===== src/rtl/homomorphic_seq.sv =====
// homomorphic_seq: frame sequencer in front of the homomorphic envelogram datapath
// (abs -> log -> Butterworth LP -> exp).
//
// Accepts a frame of n_samples PCG samples over in_valid/in_ready and issues them
// one at a time on dp_data. A credit counter (outstanding) tracks samples inside
// the datapath. Results strobed by dp_we are captured into a show-ahead output FIFO.
// The block pulses done when the frame has drained, or flags err_timeout if results
// stop arriving.
//
// Optional build macro: HOMOMORPHIC_SEQ_DECIM_EN
//   When defined, only every DECIM-th valid result is kept. Discarded results still
//   return their credit. When undefined, every valid result is kept.
//
// Ports:
//   CLK, RST          clock and asynchronous active-high reset
//   start, n_samples  frame start pulse and frame length (latched on start)
//   in_valid/in_ready/in_data    sample input handshake
//   dp_data           sample driven to the datapath (registered)
//   dp_result, dp_we  datapath result and its strobe
//   out_valid/out_ready/out_data FIFO head (show-ahead)
//   busy, done        RUN/DRAIN indicator, one-cycle end-of-frame pulse
//   err_timeout, err_spurious    sticky errors, cleared on start
//
// state | meaning
// ------+------------------------------------------------------------
// IDLE  | waiting for start
// RUN   | issuing samples until issued = n_latched
// DRAIN | all issued, waiting for outstanding results (timeout armed)
// DONE  | one cycle, done = 1

module homomorphic_seq #(
  parameter int FIFO_DEPTH      = 16,
  parameter int MAX_OUTSTANDING = 8,
  parameter int TIMEOUT         = 1024,
  parameter int DECIM           = 4
) (
  input  logic        CLK,
  input  logic        RST,
  input  logic        start,
  input  logic [15:0] n_samples,
  input  logic        in_valid,
  input  logic [15:0] in_data,
  output logic        in_ready,
  output logic [15:0] dp_data,
  input  logic [15:0] dp_result,
  input  logic        dp_we,
  output logic        out_valid,
  output logic [15:0] out_data,
  input  logic        out_ready,
  output logic        busy,
  output logic        done,
  output logic        err_timeout,
  output logic        err_spurious
);

  localparam int AW = $clog2(FIFO_DEPTH);
  localparam int CW = AW + 1;
  localparam int OW = $clog2(MAX_OUTSTANDING + 1);
  localparam int TW = $clog2(TIMEOUT + 1);

  if (FIFO_DEPTH < 4 || (FIFO_DEPTH & (FIFO_DEPTH - 1)) != 0 ||
      MAX_OUTSTANDING < 1 || MAX_OUTSTANDING > FIFO_DEPTH ||
      TIMEOUT < 1 || DECIM < 1) begin : g_bad_param
    $error("homomorphic_seq: illegal parameter set");
  end

  typedef enum logic [1:0] {S_IDLE, S_RUN, S_DRAIN, S_DONE} state_t;

  state_t        state;
  logic [15:0]   n_latched;
  logic [15:0]   issued;
  logic [OW-1:0] outstanding;
  logic          armed;
  logic [CW-1:0] fifo_count;
  logic [AW-1:0] wr_ptr;
  logic [AW-1:0] rd_ptr;
  logic [15:0]   fifo_mem [FIFO_DEPTH];
  logic [TW-1:0] tmo_left;

  logic start_go;
  logic accept;
  logic res_ok;
  logic res_bad;
  logic keep;
  logic do_push;
  logic pop;
  logic tmo_run;
  logic tmo_fire;

  // Credit check: a sample is only issued if its result is guaranteed a FIFO slot.
  assign in_ready = (state == S_RUN) && (issued < n_latched) &&
                    (outstanding < OW'(MAX_OUTSTANDING)) &&
                    ((int'(fifo_count) + int'(outstanding)) < FIFO_DEPTH);

  assign start_go = (state == S_IDLE) && start;
  assign accept   = in_valid && in_ready;
  assign res_ok   = dp_we && (outstanding != '0);
  assign res_bad  = dp_we && (outstanding == '0);

  assign out_valid = (fifo_count != '0);
  assign out_data  = out_valid ? fifo_mem[rd_ptr] : 16'h0000;
  assign pop       = out_valid && out_ready;
  // A push into a full FIFO can only land when the head leaves the same cycle.
  assign do_push   = keep && ((fifo_count != CW'(FIFO_DEPTH)) || pop);

`ifdef HOMOMORPHIC_SEQ_DECIM_EN
  localparam int PW = (DECIM > 1) ? $clog2(DECIM) : 1;
  logic [PW-1:0] phase;

  assign keep = res_ok && (phase == '0);

  always_ff @(posedge CLK or posedge RST) begin
    if (RST) begin
      phase <= '0;
    end else if (start_go) begin
      phase <= '0;
    end else if (res_ok) begin
      phase <= (phase == PW'(DECIM - 1)) ? '0 : phase + PW'(1);
    end
  end
`else
  assign keep = res_ok;
`endif

  // Timeout down-counter: reloaded whenever a result arrives or nothing is pending.
  assign tmo_run  = ((state == S_RUN) || (state == S_DRAIN)) &&
                    (outstanding != '0) && !dp_we;
  assign tmo_fire = tmo_run && (state == S_DRAIN) && (tmo_left <= TW'(1));

  always_ff @(posedge CLK or posedge RST) begin
    if (RST) begin
      tmo_left <= TW'(TIMEOUT);
    end else if (!tmo_run) begin
      tmo_left <= TW'(TIMEOUT);
    end else if (tmo_left != '0) begin
      tmo_left <= tmo_left - TW'(1);
    end
  end

  always_ff @(posedge CLK or posedge RST) begin
    if (RST) begin
      state        <= S_IDLE;
      n_latched    <= '0;
      issued       <= '0;
      outstanding  <= '0;
      armed        <= 1'b0;
      busy         <= 1'b0;
      done         <= 1'b0;
      err_timeout  <= 1'b0;
      err_spurious <= 1'b0;
    end else begin
      done <= 1'b0;
      if (accept) issued <= issued + 16'd1;
      case ({accept, res_ok})
        2'b10:   outstanding <= outstanding + OW'(1);
        2'b01:   outstanding <= outstanding - OW'(1);
        default: ;
      endcase
      // Results still in flight from before a reset are not reported until a
      // frame has been started again.
      if (res_bad && armed) err_spurious <= 1'b1;

      case (state)
        S_IDLE: begin
          if (start) begin
            n_latched    <= n_samples;
            issued       <= '0;
            outstanding  <= '0;
            armed        <= 1'b1;
            err_timeout  <= 1'b0;
            err_spurious <= 1'b0;
            if (n_samples == 16'd0) begin
              state <= S_DONE;
              done  <= 1'b1;
            end else begin
              state <= S_RUN;
              busy  <= 1'b1;
            end
          end
        end
        S_RUN: begin
          if (issued == n_latched) state <= S_DRAIN;
        end
        S_DRAIN: begin
          if (outstanding == '0) begin
            state <= S_DONE;
            busy  <= 1'b0;
            done  <= 1'b1;
          end else if (tmo_fire) begin
            state       <= S_DONE;
            busy        <= 1'b0;
            done        <= 1'b1;
            err_timeout <= 1'b1;
          end
        end
        default: begin
          state <= S_IDLE;
        end
      endcase
    end
  end

  always_ff @(posedge CLK or posedge RST) begin
    if (RST) begin
      dp_data <= '0;
    end else if (accept) begin
      dp_data <= in_data;
    end
  end

  always_ff @(posedge CLK or posedge RST) begin
    if (RST) begin
      fifo_count <= '0;
      wr_ptr     <= '0;
      rd_ptr     <= '0;
    end else begin
      if (do_push) wr_ptr <= wr_ptr + AW'(1);
      if (pop)     rd_ptr <= rd_ptr + AW'(1);
      case ({do_push, pop})
        2'b10:   fifo_count <= fifo_count + CW'(1);
        2'b01:   fifo_count <= fifo_count - CW'(1);
        default: ;
      endcase
    end
  end

  always_ff @(posedge CLK) begin
    if (do_push) fifo_mem[wr_ptr] <= dp_result;
  end

endmodule

===== config.mk =====
export PLATFORM = asap7
export DESIGN_NAME = homomorphic_seq
export DESIGN_NICKNAME = d
export VERILOG_FILES = /design/src/rtl/homomorphic_seq.sv
export SDC_FILE = /design/constraint.sdc
export NUM_CORES = 1
export LEC_CHECK = 0
export BUFFER_PORTS_ARGS = -buffer_cell BUFx2_ASAP7_75t_R
export CAP_MARGIN = 20
export CORE_UTILIZATION = 40
export CORNER = BC
export DETAILED_ROUTE_END_ITERATION = 16
export GPL_ROUTABILITY_DRIVEN = 0
export GPL_TIMING_DRIVEN = 0
export HOLD_SLACK_MARGIN = 15.0
export PLACE_DENSITY = 0.66
export SETUP_SLACK_MARGIN = 40.0
export SLEW_MARGIN = 20
export SYNTH_ARGS = -nofsm -noshare
export SYNTH_HDL_FRONTEND = slang
export SYNTH_SLANG_ARGS = --single-unit

===== constraint.sdc =====
# times in ps, capacitances in fF
create_clock -name CLK -period 260 [get_ports CLK]
set_input_delay 26 -clock CLK [delete_from_list [all_inputs] [get_ports CLK]]
set_output_delay 26 -clock CLK [all_outputs]
set_load 1 [all_outputs]

==> results.json, run 1 <==
{
  "status": "complete, but fails checks",
  "violations": "negative setup slack",
  "grt_max_degree": 30,
  "layout.cell_area.non_filler_um2": 319,
  "totalWireLength_um": 6960,
  "multi_input_comb_area_um2": 129,
  "dpl.hpwl_um": 4450,
  "synth_area_per_cell_um2": 0.130,
  "clk-insertion-delay-late_ps": 71,
  "cts_num_sinks": 339,
  "netlist_instances": 1873,
  "ant_nets": 0,
  "rsz0062_at_grt": "true",
  "ff_latch_count_synth": 339,
  "cts.root.buffer_cell": "BUFx8",
  "power.ir.vdd_worst_mv": 10.8,
  "area_share_of_fa_ha_maj_cells_after_synthesis_pct": 0.276,
  "post_synth_instance_area_um2": 243,
  "fin_hold_ws_ps": 18.5,
  "wl_per_cell_um": 2.68,
  "p_comb_share_pct": 53.8,
  "final-setup-viol-count": 200,
  "grt_util_all_layers_pct": 11.4,
  "clock_edge_transition_at_the_registers_on_the_reported_setup_and_hold_paths_ps": 17,
  "dpl_cell_area_um2": 266,
  "area_growth_syn_to_layout_pct": 31.6,
  "powerDensity_nw_per_um2": 41600,
  "start_util_pct": 40.7,
  "critPathMaxFanout": 6,
  "largest_family_of_logic_cells_by_synthesized_area": "compound AO/OA/AOI/OAI gates",
  "power_switching_share_pct": 34.7,
  "critical_path_arrival_ps": 289,
  "globalRoute.totalOverflow": 0,
  "timing.setup.critical_path_class": "reg2out",
  "placement.io_buffers": 91,
  "placedCellCount": 2229,
  "drc": 0,
  "core.rowCount": 90,
  "yosysSeqAreaShare_pct": 43.7,
  "final_layout_size_suffix_gt1_share_pct": 52.3,
  "fmaxAchievable_ghz": 3.18,
  "total_leakage_power_uw": 0.220,
  "antenna_cell_count": 0,
  "die_area_um2": 709,
  "drt-vias-per-instance": 7.57,
  "min-delay-start": "dp_result[7]",
  "hold_viol": 0,
  "die_y_um": 26.6,
  "final_nets": 2465,
  "maxCapViolations": 0,
  "cts_htree_levels": 1,
  "max_slew_margin_pct": 82.3,
  "min-delay-path-class": "in2reg",
  "grt_pass1_wl_um": 9990,
  "power.sequential.fraction_pct": 34.1,
  "cts_max_path_buffers": 3,
  "vias": 19679,
  "setup.worst_path.start_class": "flop",
  "end_kind": "output pin",
  "chipWidth_um": 26.6,
  "setup_ws_ps": -54.8,
  "cts_tree": "built",
  "synth_simple_gate_area_share_pct": 22.3,
  "setup.worst_path.start": "rd_ptr[1]",
  "xor_xnor_cell_area_share_of_the_yosys_netlist_pct": 1.68,
  "timing_max_transition_violations_final": 0,
  "final.period_utilization_pct": 121,
  "vias_in_the_first_global_route": 17125,
  "totalNegativeSetupSlack_ps": -1785,
  "final_core_util_pct": 53.5,
  "sequential_cell_area_um2": 106,
  "timing.rr.start": "issued[10]",
  "finalClockSkew_ps": 8.06,
  "instances_no_fill": 2601,
  "netlist-cell-type-count": 43,
  "core_area_um2": 597,
  "drt_pre_antenna_iters": 6,
  "cellInternalPower_uw": 8680,
  "n_fill_cell": 2740,
  "synth_compound_gate_area_share_pct": 24.2,
  "worst_ep_required_time_ps": 234,
  "worst_slew_pin_slew_ps": 56.7,
  "io_pins": 92,
  "power.net_switching_uw": 4620,
  "regToRegSetupSlack_ps": -26,
  "min_period_ps": 315,
  "ys_warn_count": 1,
  "power.share.clock_pct": 12.1,
  "first_iteration_detailed_routing_drc_count": 368,
  "cts_inserted_buffers": 20
}
[path summary, 6_finish.rpt]
kind,depth (start not counted),endpoint
max in group asynchronous,10,tmo_left[10]
setup reg to reg,13,outstanding[2]
hold / removal,5,fifo_mem[4][7]
setup / recovery,9,out_data[3]
min in group asynchronous,8,dp_data[6]
hold reg to reg,1,busy
[synth_stat cells, drive strengths merged]
cell,count,area [um^2]
AND2,22,1.92
AND3,63,5.77
AND4,11,1.14
AND5,1,0.117
AO21,131,11.5
AO211,1,0.233
AO22,4,0.525
AO221,4,0.583
AOI21,10,1.17
AOI211,2,0.350
AOI22,4,0.583
AOI221,1,0.204
BUF,142,10.7
DFFASRHQN,83,31.5
DFFHQN,256,74.6
FA,2,0.408
INV,192,8.41
MAJ,2,0.262
NAND2,299,26.2
NOR2,79,6.97
OA21,250,25.5
OA211,139,16.2
OA22,1,0.146
OAI21,14,1.63
OAI22,1,0.146
OR2,19,1.66
OR3,102,8.92
OR4,7,0.714
OR5,5,0.583
TIEHI,1,0.0437
XNOR2,23,3.75
XOR2,2,0.321
[stage by stage]
step | setup WS (ps) | power (uW)
floorplan | -22.1 | 9390
global placement | -34.5 | 10300
detailed placement | -35.7 | 10300
CTS | -48.0 | 12800
global route | -55.6 | 13600
finish | -54.8 | 13300
[flip-flops by register name (all words and copies together), names as in the netlist]
| register | count |
|---|---|
| armed | 1 |
| busy | 1 |
| done | 1 |
| dp_data | 16 |
| err_spurious | 1 |
| err_timeout | 1 |
| fifo_count | 5 |
| fifo_mem | 256 |
| issued | 16 |
| n_latched | 16 |
| outstanding | 4 |
| rd_ptr | 4 |
| state | 2 |
| tmo_left | 11 |
| wr_ptr | 4 |
[logic make-up (layout without fill, tap and decap cells)]
family                   count (synthesis)  after routing
AND/OR/NAND/NOR                        608            609
other                                    1             83
adder cells (fa/ha/maj)                  4              4
AO/OA/AOI/OAI                          562            563
XOR/XNOR                                25             25
buffers and inverters                  334            798
flip-flops                             339            339
[repair_timing]
| item | 4_1_cts | 5_1_grt |
|---|---|---|
| setup buffers | 71 | 33 |
| hold endpoints to repair | 336 | 0 |
| hold buffers | 185 | 0 |
| resized for setup | 287 | 132 |
| pin swaps | 50 | 33 |
| endpoints found under the setup margin | 314 | 331 |
| cloned | 42 | 7 |
[final cells by class]
| type | count | area share, % |
|---|---|---|
| clock buffer | 31 | 2.57 |
| sequential | 339 | 33.2 |
| multi-input combinational | 1201 | 40.3 |
| clock inverter | 3 | 0.142 |
| tap | 180 | 1.64 |
| inverter | 192 | 2.66 |
| tie | 83 | 1.14 |
| timing repair buffer | 430 | 12.5 |
| buffer | 142 | 5.88 |
[critical path, stage by stage, from the launching register on]
cell	delay, ps
DFFASRHQNx1	48
BUFx6f	20
BUFx12f	17
BUFx12f	15
NAND2x1	6
OA211x2	27
OR3x1	24
AND3x1	18
OA21x2	20
BUFx3	14
[metal layers]
| layer | up-vias | global-route usage (%) | wire [um] |
|---|---|---|---|
| M7 | - | 0 | 3 |
| M6 | 4 | 0 | 1 |
| M5 | 6 | 1.55 | 130 |
| M4 | 135 | 3.26 | 948 |
| M3 | 1369 | 23.2 | 3380 |
| M2 | 10942 | 27.3 | 2500 |
| M1 | 7223 | - | - |
[layout by cell type (no fill, tap or decap), drive strengths merged, types with 2 or more instances in the layout]
master | netlist | final
DFFHQN | 256 | 256
TIEHI | 1 | 83
OA211 | 139 | 139
BUF | 142 | 603
OR5 | 5 | 5
INV | 192 | 194
OR2 | 19 | 19
NOR2 | 79 | 79
MAJ | 2 | 2
NAND2 | 299 | 300
AND4 | 11 | 11
OR4 | 7 | 7
AOI211 | 2 | 2
AOI21 | 10 | 11
OR3 | 102 | 102
AO221 | 4 | 4
FA | 2 | 2
DFFASRHQN | 83 | 83
AO22 | 4 | 4
AO21 | 131 | 131
AOI22 | 4 | 4
OAI21 | 14 | 14
AND2 | 22 | 22
OA21 | 250 | 250
XNOR2 | 23 | 23
AND3 | 63 | 63
XOR2 | 2 | 2
[power by group through the flow]
stage	sequential (uW)	combinational, uW	clock, uW
floorplan	4410	4980	0
global placement	4470	5820	0
detailed placement	4480	5860	0
CTS	4450	6750	1620
global route	4580	7360	1670
finish	4530	7160	1610
Power figures use the tool's default switching activity.
==> inputs of run 2 (changes only) <==
--- a/config.mk
+++ b/config.mk
@@ -13,6 +13,7 @@
 export GPL_ROUTABILITY_DRIVEN = 0
 export GPL_TIMING_DRIVEN = 0
 export HOLD_SLACK_MARGIN = 15.0
+export MAX_ROUTING_LAYER = M5
 export PLACE_DENSITY = 0.66
 export SETUP_SLACK_MARGIN = 40.0
 export SLEW_MARGIN = 20
==> run 2 against run 1 <==
The flow still finishes with violations (negative setup slack). Critical path depth stayed put. Largest power group unchanged. Sequential power hardly changed. Core utilization is 0.15 points lower. Critical path type unchanged. First-iteration DRC count is 4.9% higher. Sequential cell count stayed put. Hold slack better by 1.2 ps. Non-clock buffer count is 1 lower. Clock power hardly changed.
==> results.json, run 2 (same netlist as run 1, synthesis figures left out) <==
{
  "worst-path-buf-inv": 4,
  "cts.root.buffer_cell": "BUFx8",
  "placedCellCount": 2229,
  "cts_htree_levels": 1,
  "area_growth_syn_to_layout_pct": 31.2,
  "cts_max_path_buffers": 3,
  "drc": 0,
  "core_area_um2": 597,
  "totalWireLength_um": 6950,
  "timing_max_transition_violations_final": 0,
  "min-delay-path-class": "in2reg",
  "hold_viol": 0,
  "wl_m3_um": 3390,
  "vias": 19489,
  "largest-register": "fifo_mem",
  "status": "complete, but fails checks",
  "timing.setup.critical_path_class": "reg2out",
  "timing.rr.start": "issued[10]",
  "grt_util_all_layers_pct": 14.8,
  "grt_pass1_wl_um": 9970,
  "placement.io_buffers": 91,
  "total_leakage_power_uw": 0.219,
  "start_util_pct": 40.7,
  "wl_per_cell_um": 2.67,
  "drt-vias-per-instance": 7.50,
  "fmaxAchievable_ghz": 3.21,
  "largest_register_ff_count": 256,
  "reg2reg_depth": 13,
  "min-delay-start": "n_samples[8]",
  "layout.cells.most_common": "BUFx2",
  "instances_no_fill": 2600,
  "min_period_ps": 311,
  "cells_on_worst_hold_path": 6,
  "wl_m4_um": 935,
  "cp_num_cells": 9,
  "powerDensity_nw_per_um2": 41600,
  "most-common-layout-cells": "BUFx2 (311), DFFHQNx1 (256), OA21x2 (250)",
  "chipWidth_um": 26.6,
  "worst_ep_required_time_ps": 234,
  "dpl.hpwl_um": 4450,
  "pre_cts_ws_ps": -35.8,
  "finalClockSkew_ps": 7.01,
  "final_layout_size_suffix_gt1_share_pct": 52.3,
  "maxCapViolations": 0,
  "clock_edge_transition_at_the_registers_on_the_reported_setup_and_hold_paths_ps": 15,
  "cts_inserted_buffers": 20,
  "vias_in_the_first_global_route": 16964,
  "power.ir.vdd_worst_mv": 10.1,
  "cts_num_sinks": 339,
  "ant_nets": 0,
  "clk-insertion-delay-late_ps": 70,
  "worst_hold_path.endpoint": "n_latched[8]",
  "setup.worst_path.start_class": "flop",
  "core.rowCount": 90,
  "timing.rr.end": "outstanding[2]",
  "cts_tree": "built",
  "setup_ws_ps": -51.4,
  "critPathMaxFanout": 5,
  "cpMaxStageDelayCell": "DFFASRHQNx1",
  "antenna_cell_count": 0,
  "final.period_utilization_pct": 120,
  "worst_slew_pin_slew_ps": 56.6,
  "drt_pre_antenna_iters": 6,
  "critical_path.top_delay_family": "buffers and inverters",
  "layout.cell_area.non_filler_um2": 319,
  "io_pins": 92,
  "grt_max_degree": 30,
  "m2Wirelength_um": 2520,
  "die_area_um2": 709,
  "regToRegSetupSlack_ps": -28,
  "power_uw": 13200,
  "die_y_um": 26.6,
  "final-setup-viol-count": 182,
  "max_slew_margin_pct": 82.3,
  "slowest_delay_ps": 47,
  "violations": "negative setup slack",
  "dpl_cell_area_um2": 266,
  "first_iteration_detailed_routing_drc_count": 386,
  "crit_path_cell_trace": "BUFx6f -> BUFx12f -> BUFx12f -> NAND2x1 -> OA211x2 -> OR3x1 -> AND3x1 -> OA21x2 -> BUFx3",
  "globalRoute.totalOverflow": 0,
  "critical_path_arrival_ps": 285,
  "crit_path_frequent_cell": "BUFx12f",
  "final_nets": 2464,
  "rsz0062_at_grt": "true",
  "end_kind": "output pin"
}
## run 2: worst max path at each step
stage,from,end,slack [ps]
2_1_floorplan,issued[11],outstanding[2],-22
3_3_place_gp,issued[11],outstanding[2],-35
3_5_place_dp,issued[11],outstanding[2],-36
4_1_cts,issued[10],in_ready,-48
5_1_grt,rd_ptr[1],out_data[7],-55
6_report,rd_ptr[1],out_data[4],-51
## run 2: where the power goes
part	leakage, uW	switching [uW]	internal, uW
Combinational	0.164	3010	4090
Clock	0.00831	724	893
Sequential	0.0467	879	3660
## run 2: what timing repair did
item / in CTS / in global routing
gates resized for setup: 287 / 120
endpoints found under the hold margin: 337 / 0
setup endpoints to repair: 314 / 331
pin swaps: 54 / 46
hold buffers: 185 / 0
setup buffers: 70 / 34
cloned: 43 / 5
## run 2: metrics by stage
step / hold slack, ps / TNS [ps] / util [%]
after global routing: 16.0 / -2997 / 53.3
final: 19.8 / -1614 / 53.3
after detailed placement: 26.0 / -895 / 44.5
after CTS: 15.0 / -1011 / 51.7
after global placement: 40.8 / -817 / 44.3
after floorplan: 29.0 / -41.3 / -
## run 2: final cells by class
cell class	count	area [um^2]
timing repair buffer	429	39.2
inverter	192	8.50
buffer	142	18.4
multi-input combinational	1201	129
tap	180	5.25
clock buffer	31	8.19
fill	2736	279
tie	83	3.63
sequential	339	106
clock inverter	3	0.452
## run 2: per-layer routing
| metal | share of wire (%) | track usage (%) | vias to the layer above |
|---|---|---|---|
| M2 | 36 | 27.5 | 10830 |
| M6 | 0 | - | 0 |
| M5 | 1.6 | 1.37 | 0 |
| M1 | - | - | 7221 |
| M4 | 13 | 2.94 | 109 |
| M3 | 49 | 23.2 | 1329 |
| M7 | 0 | - | - |
## run 2: worst register-to-register path, delay by kind of cell (launching register included)
kind                       cells  stage delay [ps]
and+or+nand+nor                1               21
DFF                            1               49
xor gates and xnor gates       1               19
AOI/OAI and AO/OA              8              140
buffers and inverters          2               24
adders and majority gates      1               20
==> inputs of run 3 (changes only) <==
--- a/config.mk
+++ b/config.mk
@@ -14,7 +14,7 @@
 export GPL_TIMING_DRIVEN = 0
 export HOLD_SLACK_MARGIN = 15.0
 export MAX_ROUTING_LAYER = M5
-export PLACE_DENSITY = 0.66
+export PLACE_DENSITY = 0.64
 export SETUP_SLACK_MARGIN = 40.0
 export SLEW_MARGIN = 20
 export SYNTH_ARGS = -nofsm -noshare
==> constraint.sdc (replaced) <==
# times in ps, capacitances in fF
create_clock -name CLK -period 295 [get_ports CLK]
set_input_delay 29.5 -clock CLK [delete_from_list [all_inputs] [get_ports CLK]]
set_output_delay 29.5 -clock CLK [all_outputs]
set_load 1 [all_outputs]
==> run 3 against run 2 <==
The flow still finishes with violations (negative setup slack). Hold slack worse by 3.9 ps. Cell count is 1.4% lower. Register-to-register slack better by 26 ps. Critical path type unchanged.
==> results.json, run 3 (same netlist as run 1, synthesis figures left out) <==
{
  "violations": "negative setup slack",
  "power.net_switching_uw": 4030,
  "cts.root.buffer_cell": "BUFx8",
  "p_comb_share_pct": 53.4,
  "final.period_utilization_pct": 106,
  "antenna_cell_count": 0,
  "die_area_um2": 709,
  "io_pins": 92,
  "sequential_cell_area_um2": 106,
  "vias": 19199,
  "start_util_pct": 40.7,
  "multi_input_comb_area_um2": 128,
  "end_kind": "output pin",
  "layout.cells.most_common": "BUFx2",
  "critical_path.top_delay_family": "buffers and inverters",
  "critical_path_arrival_ps": 284,
  "crit_path_cell_trace": "BUFx6f -> BUFx6f -> BUFx12f -> NAND2x1 -> OA211x2 -> OR3x1 -> AND3x1 -> OA21x2 -> BUFx2",
  "chipWidth_um": 26.6,
  "final_core_util_pct": 52.6,
  "total_leakage_power_uw": 0.213,
  "placement.io_buffers": 91,
  "drt_pre_antenna_iters": 4,
  "drt-vias-per-instance": 7.49,
  "min-delay-path-class": "in2reg",
  "first_iteration_detailed_routing_drc_count": 468,
  "max_slew_margin_pct": 78.8,
  "cpMaxStageDelayCell": "DFFASRHQNx1",
  "clk-insertion-delay-late_ps": 70,
  "final-setup-viol-count": 18,
  "totalWireLength_um": 6890,
  "setup.worst_path.start": "rd_ptr[1]",
  "cp_num_cells": 9,
  "cells_on_worst_hold_path": 5,
  "fmaxAchievable_ghz": 3.19,
  "cts_max_path_buffers": 3,
  "grt_pass1_wl_um": 9880,
  "maxCapViolations": 0,
  "power_uw": 11600,
  "vias_in_the_first_global_route": 16759,
  "slowest_delay_ps": 48,
  "n_fill_cell": 2825,
  "power.share.clock_pct": 12.3,
  "min-delay-start": "out_ready",
  "critPathMaxFanout": 5,
  "power_switching_share_pct": 34.7,
  "cts_inserted_buffers": 20,
  "power.ir.vdd_worst_mv": 9.72,
  "grt_util_all_layers_pct": 14.6,
  "area_growth_syn_to_layout_pct": 29.3,
  "final_layout_size_suffix_gt1_share_pct": 51.5,
  "reg2reg_depth": 14,
  "powerDensity_nw_per_um2": 37000,
  "setup_ws_ps": -18.2,
  "cellInternalPower_uw": 7580,
  "power.sequential.fraction_pct": 34.4,
  "dpl.hpwl_um": 4430,
  "wl_per_cell_um": 2.69,
  "timing.rr.start": "issued[10]",
  "core.rowCount": 90,
  "final_nets": 2427,
  "worst_slew_pin_slew_ps": 67.8,
  "largest-register": "fifo_mem",
  "largest_register_ff_count": 256,
  "ant_nets": 0,
  "core_area_um2": 597,
  "timing_max_transition_violations_final": 0,
  "grt_max_degree": 34,
  "die_y_um": 26.6,
  "most-common-layout-cells": "BUFx2 (296), DFFHQNx1 (256), OA21x2 (250)",
  "status": "complete, but fails checks",
  "timing.setup.critical_path_class": "reg2out",
  "globalRoute.totalOverflow": 0,
  "worst-path-buf-inv": 4,
  "setup.worst_path.start_class": "flop",
  "cts_htree_levels": 1,
  "cts_num_sinks": 339,
  "finalClockSkew_ps": 8.17,
  "rsz0062_at_grt": "true",
  "worst_ep_required_time_ps": 266,
  "clock_edge_transition_at_the_registers_on_the_reported_setup_and_hold_paths_ps": 17,
  "min_period_ps": 313,
  "drc": 0,
  "crit_path_frequent_cell": "BUFx6f",
  "cts_tree": "built",
  "hold_viol": 0
}
[run 3: layout make-up]
type	count	area share (%)
multi-input combinational	1199	40.8
sequential	339	33.8
timing repair buffer	394	11.2
buffer	142	5.93
inverter	192	2.71
clock buffer	31	2.62
tap	180	1.67
tie	83	1.16
clock inverter	4	0.0929
[run 3: per-stage QoR]
step	std cells	cell area (um^2)	setup TNS [ps]	hold slack (ps)	setup WS, ps
2_1_floorplan	1955	247	0	33.1	12.9
4_1_cts	2506	296	-208	15.1	-17.6
5_1_grt	2564	314	-361	15.5	-24.1
3_3_place_gp	2226	258	-37.3	40.8	-37.3
6_report	2564	314	-251	15.9	-18.2
3_5_place_dp	2228	259	-1.68	41.6	-1.68
[run 3: final timing paths]
path,end,slack [ps]
min,rd_ptr[0],16
min in group asynchronous,fifo_count[3],27
max reg2reg,outstanding[2],-2
min reg2reg,busy,42
max,out_data[12],-18
max in group asynchronous,tmo_left[10],222
[run 3: power by group through the flow]
stage | Sequential, uW | Combinational [uW] | Clock (uW)
4_1_cts | 3860 | 5780 | 1430
3_3_place_gp | 3910 | 5000 | 0
6_report | 3990 | 6190 | 1430
3_5_place_dp | 3910 | 5030 | 0
5_1_grt | 4040 | 6390 | 1470
2_1_floorplan | 3850 | 4260 | 0
[run 3: worst min-delay path, delay by kind of cell]
family	cells	cell delay [ps]
xor gates and xnor gates	1	19
buffers and inverters	3	41
and+or+nand+nor	1	6
[run 3: repair_timing]
action | in CTS | in global routing
hold buffers | 167 | 0
cloned | 20 | 21
endpoints found under the hold margin | 254 | 0
setup buffers | 56 | 37
endpoints found under the setup margin | 277 | 264
pin swaps | 64 | 51
gates resized for setup | 300 | 268
[run 3: routing by layer]
layer / wire length [um] / GRT usage, % / vias up
M7: 0 / - / -
M2: 2530 / 26.9 / 10587
M5: 156 / 1.79 / 0
M6: 0 / - / 0
M1: - / - / 7142
M4: 910 / 3.47 / 149
M3: 3300 / 22.4 / 1321
